`config.mk`:
```
export PLATFORM = ihp-sg13g2
export DESIGN_NAME = rpn_exec_ctrl
export DESIGN_NICKNAME = d
export VERILOG_FILES = /design/src/rtl/rpn_exec_ctrl_pkg.sv /design/src/rtl/rpn_exec_ctrl_stack.sv /design/src/rtl/rpn_exec_ctrl.sv
export SDC_FILE = /design/constraint.sdc
export NUM_CORES = 1
export LEC_CHECK = 0
export ABC_AREA = 1
export BUFFER_PORTS_ARGS = -buffer_cell sg13g2_buf_4
export CAP_MARGIN = 10
export CORE_MARGIN = 18
export CORE_UTILIZATION = 62
export DETAILED_ROUTE_END_ITERATION = 16
export GPL_TIMING_DRIVEN = 0
export MAX_ROUTING_LAYER = Metal4
export PLACE_DENSITY = 0.85
export SYNTH_ARGS = -nofsm -noshare
export SYNTH_HDL_FRONTEND = slang
export SYNTH_HIERARCHICAL = 1
export SYNTH_SLANG_ARGS = --single-unit
```
`constraint.sdc`:
```
create_clock -name clk -period 3.9 [get_ports clk]
set_clock_uncertainty 0.05 [all_clocks]
set_input_delay 0.78 -clock clk [delete_from_list [all_inputs] [get_ports clk]]
set_output_delay 0.78 -clock clk [all_outputs]
set_load 0.02 [all_outputs]
```
`src/rtl/rpn_exec_ctrl_pkg.sv`:
```
// Shared codes for the RPN command sequencer: command kinds, response status,
// ALU operation codes, FSM states and the operand-arity decode.
package rpn_exec_ctrl_pkg;

    localparam logic [1:0] CMD_PUSH  = 2'd0;
    localparam logic [1:0] CMD_OP    = 2'd1;
    localparam logic [1:0] CMD_DROP  = 2'd2;
    localparam logic [1:0] CMD_CLEAR = 2'd3;

    localparam logic [2:0] ST_OK        = 3'd0;
    localparam logic [2:0] ST_UNDERFLOW = 3'd1;
    localparam logic [2:0] ST_OVERFLOW  = 3'd2;
    localparam logic [2:0] ST_ARITH     = 3'd3;
    localparam logic [2:0] ST_SHIFT     = 3'd4;

    localparam logic [3:0] ALU_PUR = 4'd0;   // pass operand a through
    localparam logic [3:0] ALU_UAD = 4'd1;
    localparam logic [3:0] ALU_SAD = 4'd2;
    localparam logic [3:0] ALU_USB = 4'd3;
    localparam logic [3:0] ALU_SSB = 4'd4;
    localparam logic [3:0] ALU_AND = 4'd5;
    localparam logic [3:0] ALU_OR  = 4'd6;
    localparam logic [3:0] ALU_XOR = 4'd7;
    localparam logic [3:0] ALU_SLT = 4'd8;
    localparam logic [3:0] ALU_ULT = 4'd9;
    localparam logic [3:0] ALU_SHL = 4'd10;
    localparam logic [3:0] ALU_SHR = 4'd11;
    localparam logic [3:0] ALU_UNC = 4'd12;  // constant source, no operands

    typedef enum logic [1:0] {
        S_IDLE = 2'd0,
        S_EXEC = 2'd1,
        S_RESP = 2'd2
    } state_t;

    // Codes above ALU_UNC map to ALU_PUR.
    function automatic logic [3:0] alu_op_canon(input logic [3:0] op);
        return (op > ALU_UNC) ? ALU_PUR : op;
    endfunction

    function automatic logic [1:0] alu_arity(input logic [3:0] op);
        logic [1:0] n;
        case (alu_op_canon(op))
            ALU_UNC:                            n = 2'd0;
            ALU_PUR, ALU_SHL, ALU_SHR:          n = 2'd1;
            default:                            n = 2'd2;
        endcase
        return n;
    endfunction

endpackage

```
`src/rtl/rpn_exec_ctrl_stack.sv`:
```
// DEPTH x W register stack with a combined pop of 0..2 and push of 0..1 per edge.
// Reset clears only the entry count; stored words keep stale values.
module rpn_stack #(
    parameter int DEPTH = 8,
    parameter int W     = 8
) (
    input  logic                     clk,
    input  logic                     rst,
    input  logic                     push,
    input  logic [1:0]               pop_n,
    input  logic [W-1:0]             wdata,
    output logic [W-1:0]             tos,
    output logic [W-1:0]             nos,
    output logic [$clog2(DEPTH):0]   depth
);
    localparam int AW = $clog2(DEPTH);
    localparam int DW = AW + 1;

    logic [W-1:0]  mem [DEPTH];
    logic [DW-1:0] base;
    logic [DW-1:0] tos_idx;
    logic [DW-1:0] nos_idx;

    // The pops happen first, so a push lands in the slot just above what survives.
    assign base    = depth - DW'(pop_n);
    assign tos_idx = depth - DW'(1);
    assign nos_idx = depth - DW'(2);

    assign tos = (depth > DW'(0)) ? mem[tos_idx[AW-1:0]] : '0;
    assign nos = (depth > DW'(1)) ? mem[nos_idx[AW-1:0]] : '0;

    always_ff @(posedge clk) begin
        if (rst) begin
            depth <= '0;
        end else begin
            depth <= base + DW'(push);
        end
    end

    always_ff @(posedge clk) begin
        if (push) begin
            mem[base[AW-1:0]] <= wdata;
        end
    end

endmodule

```
`src/rtl/rpn_exec_ctrl.sv`:
```
// RPN command sequencer: owns the operand stack, checks each command, drives the
// external ALU for one cycle on valid operations and reports a status pulse.
module rpn_exec_ctrl
    import rpn_exec_ctrl_pkg::*;
#(
    parameter int DEPTH = 8,
    parameter int W     = 8
) (
    input  logic                     clk,
    input  logic                     rst,
    input  logic                     cmd_valid,
    output logic                     cmd_ready,
    input  logic [1:0]               cmd_kind,
    input  logic [W-1:0]             cmd_data,
    input  logic [3:0]               cmd_alu_op,
    output logic [W-1:0]             alu_operand_a,
    output logic [W-1:0]             alu_operand_b,
    output logic [3:0]               alu_op,
    input  logic [W-1:0]             alu_result,
    input  logic                     alu_arith_ovf,
    input  logic                     alu_shift_ovf,
    output logic                     rsp_valid,
    output logic [2:0]               rsp_status,
    output logic [W-1:0]             top_data,
    output logic [$clog2(DEPTH):0]   depth,
    output logic                     err_sticky
);
    localparam int DW = $clog2(DEPTH) + 1;

    // Handshake: a command transfers on a rising edge where cmd_valid && cmd_ready;
    // cmd_ready is high only in IDLE outside reset, and the fields must hold until then.
    state_t         state;
    logic [1:0]     arity_q;

    logic           st_rst;
    logic           st_push;
    logic [1:0]     st_pop;
    logic [W-1:0]   st_wdata;
    logic [W-1:0]   st_tos;
    logic [W-1:0]   st_nos;
    logic [DW-1:0]  st_depth;

    logic           full;
    logic           empty;
    logic [1:0]     op_arity;
    logic [2:0]     acc_status;
    logic           acc_exec;
    logic [2:0]     exec_status;

    assign cmd_ready = (state == S_IDLE) && !rst;
    assign full      = (st_depth == DW'(DEPTH));
    assign empty     = (st_depth == '0);
    assign op_arity  = alu_arity(cmd_alu_op);
    assign top_data  = st_tos;
    assign depth     = st_depth;

    assign exec_status = alu_arith_ovf ? ST_ARITH :
                         alu_shift_ovf ? ST_SHIFT : ST_OK;

    // Checks applied to the command being offered; only used on the accept edge.
    always_comb begin
        acc_status = ST_OK;
        acc_exec   = 1'b0;
        case (cmd_kind)
            CMD_PUSH: if (full)  acc_status = ST_OVERFLOW;
            CMD_DROP: if (empty) acc_status = ST_UNDERFLOW;
            CMD_OP: begin
                if (st_depth < DW'(op_arity))           acc_status = ST_UNDERFLOW;
                else if (op_arity == 2'd0 && full)      acc_status = ST_OVERFLOW;
                else                                    acc_exec   = 1'b1;
            end
            default: ;
        endcase
    end

    always_comb begin
        st_push  = 1'b0;
        st_pop   = 2'd0;
        st_wdata = cmd_data;
        st_rst   = rst;
        if (state == S_IDLE && cmd_valid) begin
            case (cmd_kind)
                CMD_PUSH:  st_push = !full;
                CMD_DROP:  st_pop  = {1'b0, !empty};
                CMD_CLEAR: st_rst  = 1'b1;
                default: ;
            endcase
        end else if (state == S_EXEC) begin
            st_push  = 1'b1;
            st_pop   = arity_q;
            st_wdata = alu_result;
        end
    end

    rpn_stack #(.DEPTH(DEPTH), .W(W)) u_stack (
        .clk   (clk),
        .rst   (st_rst),
        .push  (st_push),
        .pop_n (st_pop),
        .wdata (st_wdata),
        .tos   (st_tos),
        .nos   (st_nos),
        .depth (st_depth)
    );

    always_ff @(posedge clk) begin
        if (rst) begin
            state         <= S_IDLE;
            arity_q       <= 2'd0;
            alu_operand_a <= '0;
            alu_operand_b <= '0;
            alu_op        <= ALU_PUR;
            rsp_valid     <= 1'b0;
            rsp_status    <= ST_OK;
            err_sticky    <= 1'b0;
        end else begin
            case (state)
                S_IDLE: begin
                    if (cmd_valid) begin
                        if (acc_exec) begin
                            state         <= S_EXEC;
                            arity_q       <= op_arity;
                            alu_op        <= alu_op_canon(cmd_alu_op);
                            alu_operand_a <= (op_arity == 2'd2) ? st_nos :
                                             (op_arity == 2'd1) ? st_tos : '0;
                            alu_operand_b <= (op_arity == 2'd2) ? st_tos : '0;
                        end else begin
                            state      <= S_RESP;
                            rsp_valid  <= 1'b1;
                            rsp_status <= acc_status;
                            if (cmd_kind == CMD_CLEAR)    err_sticky <= 1'b0;
                            else if (acc_status != ST_OK) err_sticky <= 1'b1;
                        end
                    end
                end
                S_EXEC: begin
                    state         <= S_RESP;
                    rsp_valid     <= 1'b1;
                    rsp_status    <= exec_status;
                    alu_op        <= ALU_PUR;
                    alu_operand_a <= '0;
                    alu_operand_b <= '0;
                    if (exec_status != ST_OK) err_sticky <= 1'b1;
                end
                S_RESP: begin
                    state     <= S_IDLE;
                    rsp_valid <= 1'b0;
                end
                default: begin
                    state     <= S_IDLE;
                    rsp_valid <= 1'b0;
                end
            endcase
        end
    end

endmodule

```
==> impl_metrics.ini, run 1 <==
[outcome]
status = complete, but fails checks
violations = max-fanout violations

[placement]
dp.cells = 970
placed_cell_area_um2 = 12900
dp_slack_ns = 1.16
io_buffer_count = 63
place_congestion = 0.697
hpwl_um = 20500

[cells_and_area]
fin_cells = 1002
antenna_cells = 0
final_area_um2 = 13400
fill_cells = 720
drive_gt1_share_pct = 17.3
syn2layout_area_growth_pct = 21.9
nets = 1016

[clocking]
cts_tree = done
cts_buffer_depth = 2
post-cts-setup-buffer-count = 0
cts_sinks = 97
cts-hold-fix-buffers = 0
clk_latency_ns = 0.34
path_clk_slew_ns = 0.04
htree_levels = 4
cts-root-buf = buf_4
post_cts_resize_count = 0
cts_buffers = 17

[synthesis]
synth.most_common_cell = nand2_1
synth_area_per_cell_um2 = 14.3
yosysSeqAreaShare_pct = 43.4
yosys-top-cells-count = nand2_1, dfrbpq_1, o21ai_1, inv_1, nor2_1
yosysTopAreaCell = dfrbpq_1
yosysTopAreaCellShare_pct = 43.4
ys_top_cells_by_area = dfrbpq_1, nand2_1, o21ai_1
syn_inst = 767
synth_flop_cell = dfrbpq_1
netlist_area_um2 = 11000
ys_types = 35
synth.ff_latch_count = 97
yosysWarnings = 4

[pwr]
switchingPower_uw = 470
total_power_uw = 2350
p_clk_share_pct = 24.9
p_comb_share_pct = 12.2
seq_power_share_pct = 62.9
p_leak_uw = 0.318
power_density_nw_per_um2 = 176
vdd_ir_drop_max_uv = 2610
p_int_uw = 1880
p_sw_share_pct = 20.0

[worst_setup_path]
worst_ep_arrival_time_ns = 2.09
r2r_start = state[1]
rr_worst_depth = 14
criticalPathCategory = flop to output pin
worst_ep_required_time_ns = 3.07
cp-start-kind = flop
r2r_slack_ns = 1.52
r2r_end = u_stack/mem[5][7]
cp_max_fo = 8
end_kind = output pin

[timing]
setup_slack_ns = 0.976
final_max_slew_viol_count = 0
drv_fanout = 1
maxSlewHeadroom_pct = 88.8
setup_violations = 0
max_freq_mhz = 342
worstMarginPinSlew_ns = 0.282
tns_ns = 0
finalCritPeriodShare_pct = 75.0
min_period_ns = 2.92
rsz0062_at_grt = false
hold_viol = 0

[min_path]
worstHoldStart = u_stack/mem[0][2]
hold_depth = 2
worstHoldEndpoint = u_stack/mem[0][2]
hold_class = flop to flop

[route]
dr.pass1.iters = 5
avgViaCountPerCell = 6.12
routed_wirelength_um = 25400
drc = 0
drtIter0Drc = 628
dr_total_vias = 6136
antenna_left = 0
wire_per_inst_um = 25.4

[floorplan]
pin_count = 65
start_util_pct = 64.4
taps = 0
core_area_um2 = 17000
die_area_um2 = 28500
die_x_um = 169
fp.dieH_um = 169
rows = 34

[job]
max_cap_viol_count = 0

[grt]
antenna_found_initial = 0
grt_max_degree = 17
grt-ovfl-total = 0
grt_use_total_pct = 17.0
grt_pass1_wl_um = 39900
grt_pass1_vias = 6011
## worst max path at each step
| stage | start | end | slack, ns |
|---|---|---|---|
| 2_1_floorplan | rst | cmd_ready | 1.75 |
| 3_3_place_gp | cmd_valid | u_stack/mem[2][3] | 1.52 |
| 3_5_place_dp | cmd_valid | u_stack/mem[0][1] | 1.16 |
| 4_1_cts | u_stack/depth[0] | top_data[6] | 1.02 |
| 5_1_grt | u_stack/depth[0] | top_data[6] | 0.87 |
| 6_report | u_stack/depth[0] | top_data[6] | 0.98 |
## area by class of cell
cell class / instances / area [um2] / share of cell area [%]
inverters: 66 / 406 / 3.04
tie cells: 97 / 704 / 5.27
flip-flops and latches: 97 / 4750 / 35.6
clock buffers: 17 / 392 / 2.93
multi-input cells: 556 / 5210 / 39.0
repair buffers: 108 / 1240 / 9.29
plain buffers: 46 / 570 / 4.26
clock inverters: 15 / 81.6 / 0.611
## worst max-delay path: stages, from the launching register on
cell and delay [ns]:
dfrbpq_1 0.25, buf_8 0.12, buf_4 0.09, buf_1 0.16, nor2_1 0.14, buf_1 0.13, buf_1 0.19, a221oi_1 0.23
nand3b_1 0.13, nor2b_1 0.17, buf_4 0.15
## cells by family after synthesis
| group | share of synthesized area (%) |
|---|---|
| XOR/XNOR | 0.662 |
| multiplexers | 2.48 |
| flip-flops | 43.4 |
| AND/OR/NAND/NOR | 31.9 |
| AO/OA/AOI/OAI | 12.5 |
| other | 0.132 |
| buffers and inverters | 8.91 |
## power groups by stage
stage	clock network [uW]	registers, uW	logic, uW
global route	635	1480	314
floorplan	0	1490	172
detailed placement	0	1490	279
CTS	593	1480	281
finish	586	1480	287
global placement	0	1490	262
## cells in the final DEF, fill, tap and decap left out, types with 9 or more instances in the layout
cell	n
nand2_1	161
dfrbpq_1	97
tiehi	97
o21ai_1	77
buf_4	71
inv_1	69
buf_1	66
nor2_1	43
nand4_1	38
a21oi_1	38
nand3_1	36
nor2b_1	32
buf_8	24
nor3_2	20
a22oi_1	18
nor2_2	15
mux2_1	15
nand2_2	15
buf_2	9
nor3_1	9
and2_1	9
## layer usage
metal / vias to the layer above / track usage (%) / wire length (um)
Metal4: 0 / 0.688 / 2490
Metal3: 391 / 17.3 / 10200
Metal2: 2749 / 32.9 / 12700
Metal5: - / - / 0
Metal1: 2996 / - / -
## registers in the layout, summed over array words and instances (netlist names)
signal	count
err_sticky	1
alu_op	4
u_stack/mem	64
alu_operand_a	8
rsp_valid	1
alu_operand_b	8
u_stack/depth	4
state	2
rsp_status	3
arity_q	2
## per-stage QoR
step | utilization (%) | hold slack, ns
finish | 78.5 | 0.239
CTS | 78.5 | 0.242
detailed placement | 75.7 | 0.231
floorplan | - | 0.213
global placement | 73.8 | 0.227
global route | 78.5 | 0.262
No activity file was read; power rests on OpenSTA's default activity.
==> run 2: changes to the inputs <==
--- a/config.mk
+++ b/config.mk
@@ -9,11 +9,11 @@
 export BUFFER_PORTS_ARGS = -buffer_cell sg13g2_buf_4
 export CAP_MARGIN = 10
 export CORE_MARGIN = 18
-export CORE_UTILIZATION = 62
+export CORE_UTILIZATION = 54
 export DETAILED_ROUTE_END_ITERATION = 16
 export GPL_TIMING_DRIVEN = 0
 export MAX_ROUTING_LAYER = Metal4
-export PLACE_DENSITY = 0.85
+export PLACE_DENSITY = 0.78
 export SYNTH_ARGS = -nofsm -noshare
 export SYNTH_HDL_FRONTEND = slang
 export SYNTH_HIERARCHICAL = 1
==> constraint.sdc (replaced) <==
create_clock -name clk -period 2.66 [get_ports clk]
set_clock_uncertainty 0.05 [all_clocks]
set_input_delay 0.532 -clock clk [delete_from_list [all_inputs] [get_ports clk]]
set_output_delay 0.532 -clock clk [all_outputs]
set_load 0.02 [all_outputs]
==> run 2 against run 1 <==
Net effect:
- the flow still finishes with violations (max-fanout violations)
- flip-flop and latch count unchanged
- non-clock buffer count increased by 2
- setup slack got worse by 0.82 ns
- core utilization decreased by 9.3 points
- register-to-register slack got worse by 1.3 ns
==> impl_metrics.ini, run 2 (synthesized netlist as in run 1, its figures left out) <==
[outcome]
status = complete, but fails checks
violations = max-fanout violations

[timing]
hold_viol = 0
maxSlewHeadroom_pct = 89.6
min_period_ns = 2.51
max_freq_mhz = 399
setup_violations = 0
hold_ws_ns = 0.239
finalCritPeriodShare_pct = 94.2
tns_ns = 0
worstMarginPinSlew_ns = 0.260
rsz0062_at_grt = false
final_max_slew_viol_count = 0
drv_fanout = 1

[cells_and_area]
fin_cells = 1004
syn2layout_area_growth_pct = 25.4
layout_commonest_cell = nand2_1
drive_gt1_share_pct = 17.6
nets = 1018
antenna_cells = 0
final_area_um2 = 13700
largest_reg_flops = 64
final_cell_mix = nand2_1, dfrbpq_1, tiehi

[placement]
place_congestion = 0.657
placed_cell_area_um2 = 12900
dp.cells = 970
io_buffer_count = 63
hpwl_um = 21300

[route]
dr.pass1.iters = 4
antenna_left = 0
dr_total_vias = 6148
drtIter0Drc = 689
avgViaCountPerCell = 6.12
wire_per_inst_um = 26.0
drc = 0
routed_wirelength_um = 26100

[floorplan]
die_area_um2 = 31800
start_util_pct = 55.1
rows = 37
core_area_um2 = 19900
die_x_um = 178
fp.dieH_um = 178
taps = 0
pin_count = 65

[clocking]
cts_buffer_depth = 2
htree_levels = 4
clk_latency_ns = 0.30
cts_buffers = 17
cts-hold-fix-buffers = 0
cts_sinks = 97
cts_tree = done
cts-root-buf = buf_8
path_clk_slew_ns = 0.03

[grt]
grt_pass1_wl_um = 40500
grt_use_total_pct = 15.7
antenna_found_initial = 0
grt-ovfl-total = 0
grt_max_degree = 17
grt_pass1_vias = 5897

[worst_setup_path]
crit_slowest_cell = dfrbpq_1
criticalPathCategory = flop to output pin
worst_ep_required_time_ns = 2.08
cp-start-kind = flop
cp_max_fo = 8
worst_ep_arrival_time_ns = 1.92
r2r_slack_ns = 0.25
max_stage_delay_ns = 0.25
end_kind = output pin
crit_path_cell_trace = buf_8 > buf_4 > nand2_1 > inv_1 > buf_2 > buf_1 > nand2_1 > nand3b_1 > nor2b_1 > buf_4

[pwr]
power_density_nw_per_um2 = 289
p_leak_uw = 0.467
total_power_uw = 3970
vdd_ir_drop_max_uv = 9650

[job]
max_cap_viol_count = 0

[min_path]
hold_class = flop to flop
-- run 2: cell types whose count changed in the layout (fill, tap and decap cells not counted), sizes merged --
cell,before,now
buf,171,173
-- run 2: report_power, final --
group / switching [uW] / total (uW) / internal (uW)
clock network: 462 / 1380 / 917
logic: 250 / 421 / 171
registers: 52.2 / 2170 / 2120
-- run 2: worst paths after layout --
path / startpoint / to / depth (start not counted)
worst max-delay path: u_stack/depth[0] / top_data[6] / 10
worst min-delay path: u_stack/mem[0][2] / u_stack/mem[0][2] / 2
worst min register to register: u_stack/mem[0][2] / u_stack/mem[0][2] / 2
worst max register to register: state[1] / u_stack/mem[4][5] / 14
-- run 2: layout make-up --
class / instances / area (um2)
Timing Repair Buffer: 110 / 1260
Inverter: 66 / 406
Sequential cell: 97 / 4750
Tie cell: 97 / 704
Buffer: 46 / 570
Clock inverter: 15 / 81.6
Fill cell: 991 / 6130
Multi-Input combinational cell: 556 / 5210
Clock buffer: 17 / 749
-- run 2: worst max-delay path, delay by kind of cell, from the launching register on --
family | cells | cell delay, ns
buf+inv | 6 | 0.84
flops | 1 | 0.25
simple gates | 4 | 0.52
-- run 2: per-stage QoR --
step	worst slack (ns)	utilization [%]
final	0.153	69.1
after CTS	0.0625	69.0
after global placement	0.493	63.2
after floorplan	0.822	-
after detailed placement	0.125	64.9
after global routing	0.00411	69.1
-- run 2: per-layer routing --
metal | vias up | GRT usage, % | wire, um | part of all wire (%)
Metal5 | - | - | 0 | 0
Metal4 | 0 | 0.825 | 2300 | 8.8
Metal3 | 360 | 15.7 | 10400 | 40
Metal2 | 2795 | 30.5 | 13400 | 51
Metal1 | 2993 | - | - | -
-- run 2: repair_timing --
action / CTS / global route
setup buffers: 0 / 2
resized for setup: 0 / 3
endpoints found under the setup margin: 0 / 6
==> run 3: changes to the inputs <==
--- a/config.mk
+++ b/config.mk
@@ -5,7 +5,6 @@
 export SDC_FILE = /design/constraint.sdc
 export NUM_CORES = 1
 export LEC_CHECK = 0
-export ABC_AREA = 1
 export BUFFER_PORTS_ARGS = -buffer_cell sg13g2_buf_4
 export CAP_MARGIN = 10
 export CORE_MARGIN = 18
@@ -13,7 +12,7 @@
 export DETAILED_ROUTE_END_ITERATION = 16
 export GPL_TIMING_DRIVEN = 0
 export MAX_ROUTING_LAYER = Metal4
-export PLACE_DENSITY = 0.78
+export PLACE_DENSITY = 0.79
 export SYNTH_ARGS = -nofsm -noshare
 export SYNTH_HDL_FRONTEND = slang
 export SYNTH_HIERARCHICAL = 1
==> run 3 against run 2 <==
Net effect:
- the flow still finishes with violations (max-fanout violations)
- first-iteration DRC count decreased by 49%
- final area shrank 2.5%
- maximum frequency shrank 1.8%
- die area decreased by 2.0%
- critical endpoint is now top_data[0]
- clock power barely moved
- largest cell class unchanged
- highest routed layer unchanged
- sequential share of layout area grew 0.88 points
==> impl_metrics.ini, run 3 <==
[synthesis]
yosysWarnings = 4
synth_flop_cell = dfrbpq_1
syn_inst = 570
synth_area_per_cell_um2 = 18.8
yosysSeqAreaShare_pct = 44.5
yosys-top-cells-count = mux2_1, dfrbpq_1, o21ai_1, nor2_1, nand2_1
synth.ff_latch_count = 97
ys_types = 33
yosysTopAreaCellShare_pct = 44.5
netlist_area_um2 = 10700
yosysTopAreaCell = dfrbpq_1
synth.most_common_cell = mux2_1
ys_top_cells_by_area = dfrbpq_1, mux2_1, mux4_1

[worst_setup_path]
crit_slowest_cell = mux4_1
worst_ep_arrival_time_ns = 1.97
max_stage_delay_ns = 0.31
cp_max_fo = 8
worst_ep_required_time_ns = 2.08
end_kind = output pin
cp-start-kind = flop
crit_family = buffers and inverters
criticalPathCategory = flop to output pin
crit_buf_inv = 6
crit_path_cell_trace = buf_8 > buf_8 > buf_1 > buf_2 > buf_1 > mux4_1 > mux2_1 > buf_4

[cells_and_area]
final-seq-area_um2 = 4750
fin_cells = 798
antenna_cells = 0
largest_reg_flops = 64
fill_cells = 867
nets = 812
layout_commonest_cell = mux2_1
final_cell_mix = mux2_1, dfrbpq_1, tiehi
multi_input_area_um2 = 5130
drive_gt1_share_pct = 15.2
syn2layout_area_growth_pct = 25.4
final_area_um2 = 13400

[timing]
rsz0062_at_grt = false
worstMarginPinSlew_ns = 0.319
drv_fanout = 1
final_max_slew_viol_count = 0
min_period_ns = 2.55
finalCritPeriodShare_pct = 96.0
hold_viol = 0
hold_ws_ns = 0.243
maxSlewHeadroom_pct = 87.3
setup_slack_ns = 0.107
tns_ns = 0
setup_violations = 0
max_freq_mhz = 392

[pwr]
switchingPower_uw = 679
p_int_uw = 3210
power_density_nw_per_um2 = 290
p_clk_share_pct = 35.5
p_sw_share_pct = 17.5
vdd_ir_drop_max_uv = 7220
p_comb_share_pct = 8.8
p_leak_uw = 0.453
seq_power_share_pct = 55.7

[route]
avgViaCountPerCell = 6.43
antenna_left = 0
metal4_length_um = 1690
drt-metal2-wl_um = 12700
dr.max_layer_used = Metal4
wire_per_inst_um = 30.3
drtIter0Drc = 350
drc = 0
metal3_length_um = 9830
dr_total_vias = 5134
dr.pass1.iters = 4
routed_wirelength_um = 24200

[floorplan]
fp.dieH_um = 177
die_area_um2 = 31200
taps = 0
rows = 36
die_x_um = 177
core_area_um2 = 19100
start_util_pct = 56.0
pin_count = 65

[placement]
io_buffer_count = 62
dp.cells = 766
place_congestion = 0.592
placed_cell_area_um2 = 12600
hpwl_um = 18400
dp_slack_ns = 0.0639

[grt]
grt-ovfl-total = 0
grt_pass1_vias = 5110
grt_pass1_wl_um = 37300
antenna_found_initial = 0
grt_max_degree = 17
grt_use_total_pct = 14.8

[clocking]
cts_buffer_depth = 2
path_clk_slew_ns = 0.03
cts_sinks = 97
cts_buffers = 17
cts-root-buf = buf_8
cts_tree = done
cts-hold-fix-buffers = 0
clk_latency_ns = 0.30
htree_levels = 4

[outcome]
violations = max-fanout violations
status = complete, but fails checks

[min_path]
hold_class = flop to flop

[job]
max_cap_viol_count = 0
run 3: cell types whose count changed after synthesis, sizes merged, moves of 13 or more:
cell,before,now
nand4,38,20
o21ai,77,40
nand3,36,10
mux4,0,18
inv,66,25
a21oi,41,23
and2,9,22
a221oi,2,22
nor2b,34,5
mux2,15,98
nand2,176,30
nor2,58,32
run 3: worst register-to-register path, stage delays in order, from the launching register on:
cell      delay [ns]
dfrbpq_1        0.17
buf_1           0.08
buf_1           0.14
nor2_1          0.16
buf_1           0.14
buf_1           0.19
a21o_1          0.17
buf_8           0.08
buf_1           0.15
nand2b_1        0.09
o21ai_1         0.25
a221oi_1        0.17
buf_4           0.12
buf_2           0.17
xnor2_1         0.13
nor2_1          0.06
run 3: cells by family after synthesis:
logic type | after synthesis | share of synthesized area [%]
and+or+nand+nor | 164 | 14.0
muxes | 116 | 23.1
AOI/OAI and AO/OA | 104 | 10.4
DFF | 97 | 44.5
buffers and inverters | 83 | 7.38
xor gates and xnor gates | 4 | 0.543
other | 2 | 0.136
run 3: through the flow:
| step | power, uW | util [%] |
|---|---|---|
| 2_1_floorplan | 2390 | - |
| 3_3_place_gp | 2490 | 64.4 |
| 3_5_place_dp | 2510 | 65.9 |
| 4_1_cts | 3900 | 70.2 |
| 5_1_grt | 4000 | 70.3 |
| 6_report | 3890 | 70.3 |
run 3: worst paths after layout:
kind                         start          endpoint  slack (ns)  cells past startpoint
hold reg to reg   alu_operand_b[7]  alu_operand_b[7]        0.24                      2
setup reg to reg          state[1]  u_stack/depth[3]        0.23                     15
setup / recovery  u_stack/depth[0]       top_data[0]        0.11                      8
hold / removal    alu_operand_b[7]  alu_operand_b[7]        0.24                      2
run 3: metal layers:
layer | global-route usage (%) | vias to the layer above
Metal3 | 15.2 | 230
Metal5 | - | -
Metal1 | - | 2512
Metal2 | 28.3 | 2392
Metal4 | 0.959 | 0
run 3: final cells by class:
class / instances / share of cell area [%]
inverters: 25 / 1.02
clock inverters: 15 / 0.609
clock buffers: 17 / 5.59
flip-flops and latches: 97 / 35.5
multi-input cells: 388 / 38.3
repair buffers: 101 / 8.90
tie cells: 97 / 5.25
plain buffers: 58 / 4.87
run 3: power by group through the flow:
stage	Clock (uW)	Combinational (uW)	Sequential, uW
2_1_floorplan	0	227	2170
3_3_place_gp	0	312	2180
3_5_place_dp	0	331	2180
4_1_cts	1400	336	2160
5_1_grt	1450	369	2170
6_report	1380	342	2170
run 3: repair_timing:
action                                  in CTS  in global routing
gates cloned                                 0                  0
gates resized for setup                      2                  3
setup buffers                                0                  0
endpoints found under the setup margin       4                 10
